**src/rtl/shot_pkg.sv**
```systemverilog
// Shared state encoding, widths and magnitude helper for the shot capture path.
package shot_pkg;

  localparam int STATE_W = 3;
  localparam int MAG_W   = 17;
  localparam int FLICK_W = 16;

  typedef enum logic [STATE_W-1:0] {
    IDLE    = 3'd0,
    ARMED   = 3'd1,
    TRACK   = 3'd2,
    PRESENT = 3'd3,
    COOL    = 3'd4
  } state_t;

  // Widened sum so the combined magnitude can never wrap.
  function automatic logic [MAG_W-1:0] flick_mag(input logic [FLICK_W-1:0] x,
                                                 input logic [FLICK_W-1:0] y);
    return {1'b0, x} + {1'b0, y};
  endfunction

endpackage

```
**src/rtl/flick_peak_tracker.sv**
```systemverilog
// Follows one flick: keeps the X/Y pair of its peak sample, its length and
// the run of released samples, and flags the sample that ends the flick.
module flick_peak_tracker
  import shot_pkg::*;
#(
  parameter logic [MAG_W-1:0] REL_THRESH  = 17'd100,
  parameter int               REL_COUNT   = 3,
  parameter int               MIN_SAMPLES = 4,
  parameter int               MAX_TRACK   = 64,
  localparam int              LEN_W       = $clog2(MAX_TRACK + 1),
  localparam int              REL_W       = $clog2(REL_COUNT + 1)
) (
  input  logic               clk,
  input  logic               rst_n,
  input  logic               clear,
  input  logic               load,
  input  logic               track,
  input  logic [FLICK_W-1:0] x_flick,
  input  logic [FLICK_W-1:0] y_flick,
  output logic [FLICK_W-1:0] shot_x,
  output logic [FLICK_W-1:0] shot_y,
  output logic [LEN_W-1:0]   len,
  output logic               flick_end,
  output logic               flick_long
);

  logic [MAG_W-1:0] mag;
  logic [MAG_W-1:0] peak;
  logic [REL_W-1:0] rel_cnt;
  logic [REL_W-1:0] rel_next;
  logic [LEN_W-1:0] len_next;

  assign mag = flick_mag(x_flick, y_flick);

  // Decisions are made on the post-increment counts so the ending sample itself counts.
  always_comb begin
    len_next = len;
    if (len < LEN_W'(MAX_TRACK)) len_next = len + 1'b1;
    rel_next = '0;
    if (mag < REL_THRESH) begin
      rel_next = rel_cnt;
      if (rel_cnt < REL_W'(REL_COUNT)) rel_next = rel_cnt + 1'b1;
    end
    flick_end  = track && ((rel_next >= REL_W'(REL_COUNT)) ||
                           (len_next >= LEN_W'(MAX_TRACK)));
    flick_long = (len_next >= LEN_W'(MIN_SAMPLES));
  end

  always_ff @(posedge clk or negedge rst_n) begin
    if (!rst_n) begin
      peak    <= '0;
      shot_x  <= '0;
      shot_y  <= '0;
      len     <= '0;
      rel_cnt <= '0;
    end else if (clear) begin
      len     <= '0;
      rel_cnt <= '0;
    end else if (load) begin
      peak    <= mag;
      shot_x  <= x_flick;
      shot_y  <= y_flick;
      len     <= LEN_W'(1);
      rel_cnt <= '0;
    end else if (track) begin
      len     <= len_next;
      rel_cnt <= rel_next;
      // Strictly greater, so on a tie the earlier peak sample is kept.
      if (mag > peak) begin
        peak   <= mag;
        shot_x <= x_flick;
        shot_y <= y_flick;
      end
    end
  end

endmodule

```
**src/rtl/shot_capture_ctrl.sv**
```systemverilog
// Shot capture sequencer: arms on request, triggers on a strong flick, tracks it
// to release and presents the peak X/Y to the game logic over valid/ready.
module shot_capture_ctrl
  import shot_pkg::*;
#(
  parameter logic [MAG_W-1:0] TRIG_THRESH = 17'd200,
  parameter logic [MAG_W-1:0] REL_THRESH  = 17'd100,
  parameter int               REL_COUNT   = 3,
  parameter int               MIN_SAMPLES = 4,
  parameter int               MAX_TRACK   = 64,
  parameter int               ARM_TIMEOUT = 4096,
  parameter int               COOLDOWN    = 32
) (
  input  logic               clk,
  input  logic               rst_n,
  input  logic               arm,
  input  logic               abort,
  input  logic               sample_valid,
  input  logic [FLICK_W-1:0] x_flick,
  input  logic [FLICK_W-1:0] y_flick,
  output logic               shot_valid,
  input  logic               shot_ready,
  output logic [FLICK_W-1:0] shot_x,
  output logic [FLICK_W-1:0] shot_y,
  output logic [6:0]         shot_len,
  output logic [STATE_W-1:0] state,
  output logic               timeout,
  output logic               reject
);

  localparam int LEN_W = $clog2(MAX_TRACK + 1);
  localparam int TO_W  = $clog2(ARM_TIMEOUT + 1);
  localparam int CL_W  = $clog2(COOLDOWN + 1);

  state_t           state_q;
  state_t           state_d;
  logic [TO_W-1:0]  to_cnt;
  logic [TO_W-1:0]  to_next;
  logic [CL_W-1:0]  cool_cnt;
  logic [CL_W-1:0]  cool_next;
  logic             timeout_d;
  logic             reject_d;
  logic             load;
  logic             track;
  logic [MAG_W-1:0] mag;
  logic [LEN_W-1:0] len;
  logic             flick_end;
  logic             flick_long;

  assign mag        = flick_mag(x_flick, y_flick);
  assign state      = state_q;
  assign shot_valid = (state_q == PRESENT);
  assign shot_len   = 7'(len);

  flick_peak_tracker #(
    .REL_THRESH (REL_THRESH),
    .REL_COUNT  (REL_COUNT),
    .MIN_SAMPLES(MIN_SAMPLES),
    .MAX_TRACK  (MAX_TRACK)
  ) u_tracker (
    .clk       (clk),
    .rst_n     (rst_n),
    .clear     (abort),
    .load      (load),
    .track     (track),
    .x_flick   (x_flick),
    .y_flick   (y_flick),
    .shot_x    (shot_x),
    .shot_y    (shot_y),
    .len       (len),
    .flick_end (flick_end),
    .flick_long(flick_long)
  );

  // abort outranks everything; within ARMED a trigger outranks arm and timeout.
  always_comb begin
    state_d   = state_q;
    to_next   = to_cnt;
    cool_next = cool_cnt;
    timeout_d = 1'b0;
    reject_d  = 1'b0;
    load      = 1'b0;
    track     = 1'b0;
    if (abort) begin
      state_d   = IDLE;
      to_next   = '0;
      cool_next = '0;
    end else begin
      case (state_q)
        IDLE: begin
          if (arm) begin
            state_d = ARMED;
            to_next = '0;
          end
        end
        ARMED: begin
          if (sample_valid && (mag >= TRIG_THRESH)) begin
            load    = 1'b1;
            state_d = TRACK;
            to_next = '0;
          end else if (arm) begin
            to_next = '0;
          end else if (sample_valid) begin
            if (to_cnt >= TO_W'(ARM_TIMEOUT - 1)) begin
              timeout_d = 1'b1;
              state_d   = IDLE;
              to_next   = '0;
            end else begin
              to_next = to_cnt + 1'b1;
            end
          end
        end
        TRACK: begin
          if (sample_valid) begin
            track = 1'b1;
            if (flick_end) begin
              if (flick_long) begin
                state_d = PRESENT;
              end else begin
                reject_d = 1'b1;
                state_d  = ARMED;
                to_next  = '0;
              end
            end
          end
        end
        PRESENT: begin
          if (shot_ready) begin
            state_d   = COOL;
            cool_next = '0;
          end
        end
        COOL: begin
          if (sample_valid) begin
            if (cool_cnt >= CL_W'(COOLDOWN - 1)) begin
              state_d   = IDLE;
              cool_next = '0;
            end else begin
              cool_next = cool_cnt + 1'b1;
            end
          end
        end
        default: begin
          state_d   = IDLE;
          to_next   = '0;
          cool_next = '0;
        end
      endcase
    end
  end

  always_ff @(posedge clk or negedge rst_n) begin
    if (!rst_n) begin
      state_q  <= IDLE;
      to_cnt   <= '0;
      cool_cnt <= '0;
      timeout  <= 1'b0;
      reject   <= 1'b0;
    end else begin
      state_q  <= state_d;
      to_cnt   <= to_next;
      cool_cnt <= cool_next;
      timeout  <= timeout_d;
      reject   <= reject_d;
    end
  end

endmodule

```
**config.mk**
```make
export PLATFORM = ihp-sg13g2
export DESIGN_NAME = shot_capture_ctrl
export DESIGN_NICKNAME = d
export VERILOG_FILES = /design/src/rtl/shot_pkg.sv /design/src/rtl/flick_peak_tracker.sv /design/src/rtl/shot_capture_ctrl.sv
export SDC_FILE = /design/constraint.sdc
export NUM_CORES = 1
export LEC_CHECK = 0
export ABC_AREA = 1
export BUFFER_PORTS_ARGS = -buffer_cell sg13g2_buf_4
export CORE_MARGIN = 17
export CORE_UTILIZATION = 35
export CTS_CLUSTER_DIAMETER = 50
export CTS_CLUSTER_SIZE = 4
export DETAILED_ROUTE_END_ITERATION = 8
export PLACE_DENSITY_LB_ADDON = 0.3
export SYNTH_ARGS = -nofsm -noshare
export SYNTH_HDL_FRONTEND = slang
export SYNTH_HIERARCHICAL = 1
export SYNTH_SLANG_ARGS = --single-unit
```
**constraint.sdc**
```tcl
create_clock -name clk -period 2.7 [get_ports clk]
set_input_delay 0.27 -clock clk [delete_from_list [all_inputs] [get_ports clk]]
set_output_delay 0.27 -clock clk [all_outputs]
set_load 0.01 [all_outputs]
```
==> results of run 1 <==
==> repair_timing <==
item	CTS	global route
setup endpoints to repair	0	47
endpoints found under the hold margin	0	0
setup buffers	0	13
hold buffers	0	0
gates resized for setup	0	27
==> worst paths after layout <==
check	from	end	slack [ps]	cells after the start
worst min-delay path	abort	u_tracker/len[0]$_DFFE_PN0P_	120	2
min in group asynchronous	rst_n	u_tracker/len[1]$_DFFE_PN0P_	180	1
worst max-delay path	x_flick[1]	to_cnt[10]$_DFFE_PN0P_	80	34
worst min register to register	u_tracker/shot_x[12]$_DFFE_PN0P_	u_tracker/shot_x[12]$_DFFE_PN0P_	280	2
max in group asynchronous	rst_n	u_tracker/shot_y[5]$_DFFE_PN0P_	1820	4
worst max register to register	u_tracker/len[1]$_DFFE_PN0P_	to_cnt[10]$_DFFE_PN0P_	810	16
==> per-stage QoR <==
| step | std cells | util |
|---|---|---|
| floorplan | 753 | - |
| global placement | 921 | 0.430 |
| detailed placement | 921 | 0.430 |
| CTS | 938 | 0.457 |
| global route | 948 | 0.467 |
| finish | 948 | 0.467 |
==> cell type report <==
cell class | count | area, µm²
Clock buffer | 17 | 749
Fill cell | 1685 | 14300
Inverter | 90 | 499
Multi-Input combinational cell | 565 | 5030
Sequential cell | 80 | 3920
Timing Repair Buffer | 196 | 2330
==> synth_stat cells <==
master | instances | share of area
a21o_1 | 2 | 0.0026
a21oi_1 | 24 | 0.023
a21oi_2 | 10 | 0.015
a221oi_1 | 1 | 0.0015
a22oi_1 | 6 | 0.0068
and2_1 | 3 | 0.0028
and3_1 | 2 | 0.0026
and3_2 | 1 | 0.0013
buf_1 | 4 | 0.0030
buf_2 | 2 | 0.0019
buf_4 | 5 | 0.0075
buf_8 | 4 | 0.0098
dfrbpq_1 | 80 | 0.41
dlygate4sd2_1 | 3 | 0.0045
inv_1 | 89 | 0.050
inv_2 | 1 | 0.00075
nand2_1 | 228 | 0.17
nand2_2 | 38 | 0.043
nand2b_1 | 13 | 0.012
nand3_1 | 90 | 0.085
nand3b_1 | 1 | 0.0013
nand4_1 | 3 | 0.0034
nor2_1 | 55 | 0.041
nor2_2 | 4 | 0.0045
nor2b_1 | 10 | 0.0094
nor2b_2 | 1 | 0.0013
nor3_1 | 6 | 0.0057
nor4_1 | 7 | 0.0079
o21ai_1 | 16 | 0.015
or2_1 | 16 | 0.015
xnor2_1 | 18 | 0.027
xor2_1 | 10 | 0.015
==> power by group through the flow <==
stage | registers, µW | clock network (µW) | logic (µW)
after floorplan | 2320 | 0 | 623
after global placement | 2320 | 0 | 1220
after detailed placement | 2320 | 0 | 1230
after CTS | 2310 | 1290 | 1240
after global routing | 2340 | 1340 | 1410
final | 2300 | 1270 | 1270
==> flip-flops by register name (all words and copies together), names as in the netlist <==
| name | count |
|---|---|
| u_tracker/shot_y | 16 |
| u_tracker/rel_cnt | 2 |
| timeout | 1 |
| reject | 1 |
| to_cnt | 12 |
| u_tracker/peak | 17 |
| cool_cnt | 5 |
| u_tracker/len | 7 |
| u_tracker/shot_x | 16 |
| state | 3 |
==> worst max-delay path, delay by kind of cell <==
family	cells	cell delay, ps
AO/OA/AOI/OAI	3	260
XOR/XNOR	2	220
buffers and inverters	5	320
AND/OR/NAND/NOR	24	1740
==> kinds of logic after synthesis <==
family	count (synthesis)	share of synthesized area
AOI/OAI and AO/OA	59	0.0637
xor gates and xnor gates	28	0.0422
buffers and inverters	108	0.0779
DFF	80	0.407
and+or+nand+nor	478	0.409
==> placed cells by master (no fill, tap or decap), types with 2 or more instances in the layout <==
cell type,n
a21o_1,2
a21oi_1,22
a21oi_2,12
a22oi_1,6
and2_1,3
and3_1,2
buf_1,84
buf_16,17
buf_2,13
buf_4,83
buf_8,16
dfrbpq_1,80
inv_1,87
inv_2,2
nand2_1,218
nand2_2,48
nand2b_1,13
nand3_1,90
nand4_1,3
nor2_1,50
nor2_2,9
nor2b_1,10
nor3_1,6
nor4_1,6
o21ai_1,16
or2_1,16
xnor2_1,18
xor2_1,10
==> per-layer routing <==
layer	routed length [µm]	up-vias
Metal5	0	-
Metal4	466	0
Metal1	-	2828
Metal2	10600	2152
Metal3	8440	55
==> flow_summary.json, run 1 <==
{
  "slew_headroom": 0.854,
  "metal2_usage": 0.163,
  "tap_cells": 0,
  "switchingPower_uw": 1170,
  "peakVddDrop_v": 0.0144,
  "routed_wl_mm": 19.5,
  "place_congestion": 0.500,
  "status": "complete, but fails checks",
  "setup_viol": 0,
  "cts_buffers": 17,
  "core_area_um2": 26800,
  "design_area_um2": 12500,
  "cts.sink_count": 80,
  "combPwrFrac": 0.262,
  "setup_ws_ps": 81.2,
  "rsz0062_at_grt": "true",
  "cts_tree": "built",
  "area_growth_pct": 30.2,
  "syn_avg_cell_area_um2": 12.8,
  "syn_nets": 791,
  "startpoint_type": "input port",
  "grt_use_metal3": 0.108,
  "htreeDepth": 4,
  "slowest_stage": "nand3_1",
  "clk_latency_ps": 300,
  "cts_buffer_depth": 2,
  "port_buffers": 82,
  "slew_viol_final": 0,
  "drt.antenna.violating_nets": 0,
  "overflow": 0,
  "dieArea_um2": 39900,
  "grt_busiest_layer": "Metal2",
  "metal4_usage": 0,
  "drive_gt1_frac": 0.215,
  "power.share.clock": 0.262,
  "cp_max_fo": 4,
  "clk_pin_slew_ps": 30,
  "yosysSeqAreaShare": 0.407,
  "violations": "fanout limit",
  "grt_pass1_vias": 5186,
  "finalPower_uw": 4840,
  "antenna_found_initial": 0,
  "diodes": 0,
  "min_path_type": "in2reg",
  "die_w_um": 200,
  "p_seq_frac": 0.476,
  "finalCritPeriodShare": 0.970,
  "grt_max_degree": 17,
  "crit_arrival_ps": 2790,
  "pre_cts_ws_ps": -280,
  "fmaxAchievable_mhz": 382,
  "syn_area_um2": 9620,
  "p_per_area_nw_per_um2": 386,
  "cpMostUsedCell": "nand2_2",
  "drv_fanout": 1,
  "end_kind": "flip-flop",
  "skew_ps": 11.3,
  "hpwl_mm": 15.7,
  "drt-wirelength-per-cell_um": 20.5,
  "vias_per_cell": 5.31,
  "first_pass_iters": 4,
  "ys_types": 32,
  "final.min_clock_period_ps": 2620,
  "p_sw_frac": 0.242,
  "vias": 5035,
  "fin_hold_ws_ps": 125,
  "p_int_uw": 3670,
  "leakagePower_uw": 0.965,
  "drv_cap": 0,
  "io_pins": 83,
  "row_count": 43,
  "die_h_um": 200,
  "placed_cell_area_um2": 11500,
  "worst_slew_pin_slew_ps": 366,
  "ys_ff_latch": 80,
  "nets": 988,
  "cts_root_buffer": "buf_8",
  "drc": 0,
  "cp.required_ps": 2870,
  "tns_ps": 0,
  "drt_iter0_drc": 190,
  "ys_warn_count": 4,
  "path_class": "in2reg",
  "grt_usage": 0.0662,
  "max_stage_delay_ps": 140,
  "hold_viol_final": 0,
  "synthCells": 753,
  "grt_pass1_wl_mm": 31.0,
  "initial_utilization": 0.359
}
No activity file was read; power rests on OpenSTA's default activity.
==> run 2, diff against run 1 <==
==> constraint.sdc (replaced) <==
create_clock -name clk -period 2.7 [get_ports clk]
set_input_delay 0 -clock clk [delete_from_list [all_inputs] [get_ports clk]]
set_output_delay 0 -clock clk [all_outputs]
set_load 0.01 [all_outputs]
==> run 2 against run 1 <==
The run still ends with fanout limit unresolved. Count of clock-buffer cells in the layout stayed put. Hold slack worse by 99 ps. Clock skew is 8.8 ps higher. Non-clock buffer count is 8 lower. Core utilization is 0.34 points lower. Power is 1.2% lower. Sequential share of layout area is 0.23 points higher. Flip-flop and latch count stayed put. Worst setup slack better by 120 ps. Global-route usage is 0.16 points higher. Clock power hardly changed.
==> flow_summary.json, run 2 (synthesis gave the netlist of run 1 again) <==
{
  "tap_cells": 0,
  "first_pass_iters": 4,
  "grt_max_degree": 17,
  "drv_fanout": 1,
  "slew_viol_final": 0,
  "hold_viol_final": 0,
  "seq_area_um2": 3920,
  "largest-register": "u_tracker/peak",
  "startpoint_type": "input port",
  "placed_cell_area_um2": 11100,
  "die_h_um": 200,
  "slowest_stage": "dlygate4sd3_1",
  "die_w_um": 200,
  "crit_arrival_ps": 2690,
  "final_cells": 940,
  "grt_usage": 0.0678,
  "cp.required_ps": 2890,
  "row_count": 43,
  "worst_slew_pin_slew_ps": 305,
  "utilization": 0.463,
  "drt.antenna.violating_nets": 0,
  "nets": 980,
  "leakagePower_uw": 0.976,
  "io_pins": 83,
  "tns_ps": 0,
  "cts.sink_count": 80,
  "finalCritPeriodShare": 0.927,
  "routed_wl_mm": 19.3,
  "grt_pass1_wl_mm": 31.7,
  "drc": 0,
  "path_class": "in2reg",
  "core_area_um2": 26800,
  "clk_pin_slew_ps": 30,
  "drv_cap": 0,
  "clk_latency_ps": 310,
  "multi_input_area_um2": 4980,
  "cp_max_fo": 5,
  "fmaxAchievable_mhz": 399,
  "design_area_um2": 12400,
  "overflow": 0,
  "diodes": 0,
  "fill_cells": 1652,
  "finalPower_uw": 4790,
  "drt_iter0_drc": 217,
  "port_buffers": 82,
  "grt_pass1_vias": 5282,
  "final_common_cell": "nand2_1",
  "peakVddDrop_v": 0.0112,
  "final.min_clock_period_ps": 2500,
  "area_growth_pct": 29.3,
  "routed-wl-metal3_mm": 8.41,
  "cts_tree": "built",
  "htreeDepth": 4,
  "wl_metal4_um": 267,
  "largest_reg_flops": 17,
  "vias": 5012,
  "drt-wirelength-per-cell_um": 20.6,
  "violations": "fanout limit",
  "min_path_type": "in2reg",
  "setup_viol": 0,
  "hpwl_mm": 15.6,
  "cts_root_buffer": "buf_8",
  "dp.cells": 886,
  "place_congestion": 0.496,
  "end_kind": "flip-flop",
  "reg2reg_slack_ps": 690,
  "skew_ps": 20.1,
  "slew_headroom": 0.878,
  "p_per_area_nw_per_um2": 385,
  "rsz0062_at_grt": "true",
  "reg.largest.list": "u_tracker/peak x17, u_tracker/shot_x x16, u_tracker/shot_y x16",
  "drive_gt1_frac": 0.176,
  "vias_per_cell": 5.33,
  "cts_buffers": 17,
  "mostFrequentLayoutCells": "225 x nand2_1, 90 x nand3_1, 88 x inv_1, 83 x buf_4, 80 x dfrbpq_1",
  "max_stage_delay_ps": 360,
  "cts_buffer_depth": 2,
  "dieArea_um2": 39900,
  "antenna_found_initial": 0,
  "initial_utilization": 0.359,
  "status": "complete, but fails checks",
  "metal2Wirelength_mm": 10.6
}
[run 2: cell count changes in the layout (fill, tap and decap cells not counted), sizes merged]
| cell | change |
|---|---|
| dlygate4sd3 | +34 |
| buf | -42 |
[run 2: worst max-delay path: cells and delay by family]
kind | cells | cell delay, ps
compound gates | 2 | 130
xor+xnor | 2 | 240
simple gates | 20 | 1630
buf+inv | 5 | 680
[run 2: final timing paths]
| check | startpoint | to | depth (start not counted) |
|---|---|---|---|
| worst max-delay path | x_flick[5] | to_cnt[10]$_DFFE_PN0P_ | 29 |
| worst min-delay path | y_flick[0] | u_tracker/shot_y[0]$_DFFE_PN0P_ | 4 |
| worst max register to register | u_tracker/peak[3]$_DFFE_PN0P_ | u_tracker/shot_y[8]$_DFFE_PN0P_ | 21 |
| worst min register to register | cool_cnt[3]$_DFFE_PN0P_ | cool_cnt[3]$_DFFE_PN0P_ | 2 |
| max in group asynchronous | rst_n | u_tracker/peak[13]$_DFFE_PN0P_ | 4 |
| min in group asynchronous | rst_n | u_tracker/shot_y[4]$_DFFE_PN0P_ | 2 |
[run 2: stage by stage]
stage | hold WS, ps | setup slack, ps
detailed placement | 163 | -68.7
finish | 25.4 | 196
CTS | 7.82 | 80.4
global placement | 159 | 24.7
floorplan | 55.8 | 95.1
global route | 1.76 | -25.8
[run 2: power by group]
group          switching, µW  internal (µW)
Sequential               177           2130
Clock                    397            887
Combinational            588            604
[run 2: layout make-up]
type                       count  area share
clock buffer                  17      0.0602
sequential                    80       0.315
timing repair buffer         188       0.185
inverter                      90      0.0397
multi-input combinational    565       0.400
[run 2: timing repair]
action	4_1_cts	5_1_grt
hold endpoints to repair	38	0
setup buffers	0	3
resized for setup	0	7
hold buffers	34	0
setup endpoints to repair	0	18
[run 2: routing by layer]
layer,track usage,share of wire,up-vias
Metal1,-,-,2806
Metal2,0.167,0.55,2154
Metal3,0.110,0.44,52
Metal4,0,0.014,0
Metal5,0,0,-
==> run 3, diff against run 2 <==
- GPL_TIMING_DRIVEN: not set -> 0
==> run 3 against run 2 <==
The flow still finishes with violations (fanout limit). Routed wire length up 11%. Critical path depth decreased by 1. Largest cell class unchanged. Sequential share of layout area fell by 0.58 points. Design area increased by 1.9%.
==> flow_summary.json, run 3 (synthesis gave the netlist of run 1 again) <==
{
  "status": "complete, but fails checks",
  "violations": "fanout limit",
  "setup_viol": 0,
  "initial_utilization": 0.359,
  "design_area_um2": 12700,
  "first_pass_iters": 4,
  "hpwl_mm": 16.7,
  "fmaxAchievable_mhz": 409,
  "drc": 0,
  "cts_buffer_depth": 2,
  "slew_headroom": 0.859,
  "grt_pass1_wl_mm": 33.7,
  "path_class": "in2reg",
  "overflow": 0,
  "largest-register": "u_tracker/peak",
  "final_common_cell": "nand2_1",
  "clk_pin_slew_ps": 30,
  "min_path_type": "in2reg",
  "placed_cell_area_um2": 11000,
  "cts_root_buffer": "buf_8",
  "grt_max_degree": 17,
  "cts_tree": "built",
  "cp_max_fo": 6,
  "antenna_found_initial": 0,
  "leakagePower_uw": 0.971,
  "p_per_area_nw_per_um2": 381,
  "dieArea_um2": 39900,
  "cp.required_ps": 2880,
  "drv_fanout": 1,
  "max_stage_delay_ps": 360,
  "grt_pass1_vias": 5308,
  "tap_cells": 0,
  "row_count": 43,
  "cts.sink_count": 80,
  "routed_wl_mm": 21.4,
  "reg2reg_slack_ps": 660,
  "cts_buffers": 17,
  "drt-wirelength-per-cell_um": 22.7,
  "path_delay_family": "simple AND/OR/NAND/NOR gates",
  "slew_viol_final": 0,
  "port_buffers": 82,
  "metal2Wirelength_mm": 11.0,
  "drive_gt1_frac": 0.197,
  "area_growth_pct": 31.7,
  "cpMostUsedCell": "nand2_2",
  "largest_reg_flops": 17,
  "place_congestion": 0.498,
  "grt_usage": 0.0748,
  "finalPower_uw": 4830,
  "die_w_um": 200,
  "crit_arrival_ps": 2630,
  "drt_iter0_drc": 315,
  "peakVddDrop_v": 0.00915,
  "vias_per_cell": 5.52,
  "reg.largest.list": "u_tracker/peak x17, u_tracker/shot_x x16, u_tracker/shot_y x16",
  "finalCritPeriodShare": 0.907,
  "clk_latency_ps": 300,
  "io_pins": 83,
  "hold_viol_final": 0,
  "mostFrequentLayoutCells": "220 x nand2_1, 90 x nand3_1, 89 x buf_4, 87 x inv_1, 80 x dfrbpq_1",
  "nets": 984,
  "slowest_stage": "dlygate4sd3_1",
  "skew_ps": 9.16,
  "final.min_clock_period_ps": 2450,
  "vias": 5208,
  "core_area_um2": 26800,
  "htreeDepth": 4,
  "diodes": 0,
  "worst_slew_pin_slew_ps": 353,
  "drt.antenna.violating_nets": 0,
  "rsz0062_at_grt": "false",
  "cp_num_buf_inv": 6,
  "drv_cap": 0,
  "wl_metal4_mm": 1.07,
  "routed-wl-metal3_mm": 9.36,
  "startpoint_type": "input port",
  "die_h_um": 200,
  "end_kind": "flip-flop"
}
## run 3: cell count changes in the layout (fill, tap and decap cells not counted), moves of 2 or more
| cell | delta |
|---|---|
| dlygate4sd2_1 | +3 |
| buf_4 | +6 |
| nand2_2 | +5 |
| dlygate4sd3_1 | +2 |
| nand2_1 | -5 |
| buf_8 | +5 |
| buf_1 | -12 |
| nor2_2 | +2 |
| nor2_1 | -2 |
## run 3: final cells by class
type                    instances  area (µm²)
repair buffers                174        2230
clock buffers                  17         749
flip-flops and latches         80        3920
inverters                      90         499
fillers                      1623       14200
multi-input cells             565        5010
plain buffers                  18         258
## run 3: worst paths after layout
| kind | startpoint | to | depth (start not counted) |
|---|---|---|---|
| min in group asynchronous | rst_n | u_tracker/shot_y[11]$_DFFE_PN0P_ | 2 |
| max in group asynchronous | rst_n | u_tracker/peak[4]$_DFFE_PN0P_ | 4 |
| max reg2reg | u_tracker/peak[3]$_DFFE_PN0P_ | u_tracker/shot_y[0]$_DFFE_PN0P_ | 24 |
| max | y_flick[7] | to_cnt[10]$_DFFE_PN0P_ | 28 |
| min | shot_ready | state[1]$_DFFE_PN0P_ | 5 |
| min reg2reg | cool_cnt[3]$_DFFE_PN0P_ | cool_cnt[3]$_DFFE_PN0P_ | 2 |
## run 3: worst register-to-register path, delay by kind of cell, from the launching register on
| family | cells | stage delay (ps) |
|---|---|---|
| AND/OR/NAND/NOR | 17 | 1130 |
| buffers and inverters | 6 | 560 |
| flip-flops | 1 | 190 |
| AO/OA/AOI/OAI | 1 | 70 |
## run 3: layer usage
metal   up-vias  GRT usage  share of wire
Metal5        -          0              0
Metal2     2305      0.187           0.51
Metal4        0          0          0.050
Metal3       84      0.119           0.44
Metal1     2819          -              -
## run 3: timing repair
action                                  CTS  global route
hold buffers                             36             0
pin swaps                                 2            15
resized for setup                         6            22
setup buffers                             9            20
endpoints found under the setup margin   19            52
endpoints found under the hold margin    41             0
## run 3: power by group
part           internal [µW]  switching [µW]
Sequential              2130             169
Combinational            628             619
Clock                    887             396
## run 3: metrics by stage
step                instances  setup WS (ps)   util  hold WS [ps]  setup TNS (ps)
floorplan                 753           95.1      -          55.8               0
global placement          835           -541  0.403           157           -6500
detailed placement        865           -625  0.411           159           -9920
CTS                       927           40.2  0.464          23.9               0
global route              944           4.73  0.472          43.1               0
finish                    944            252  0.472          43.5               0
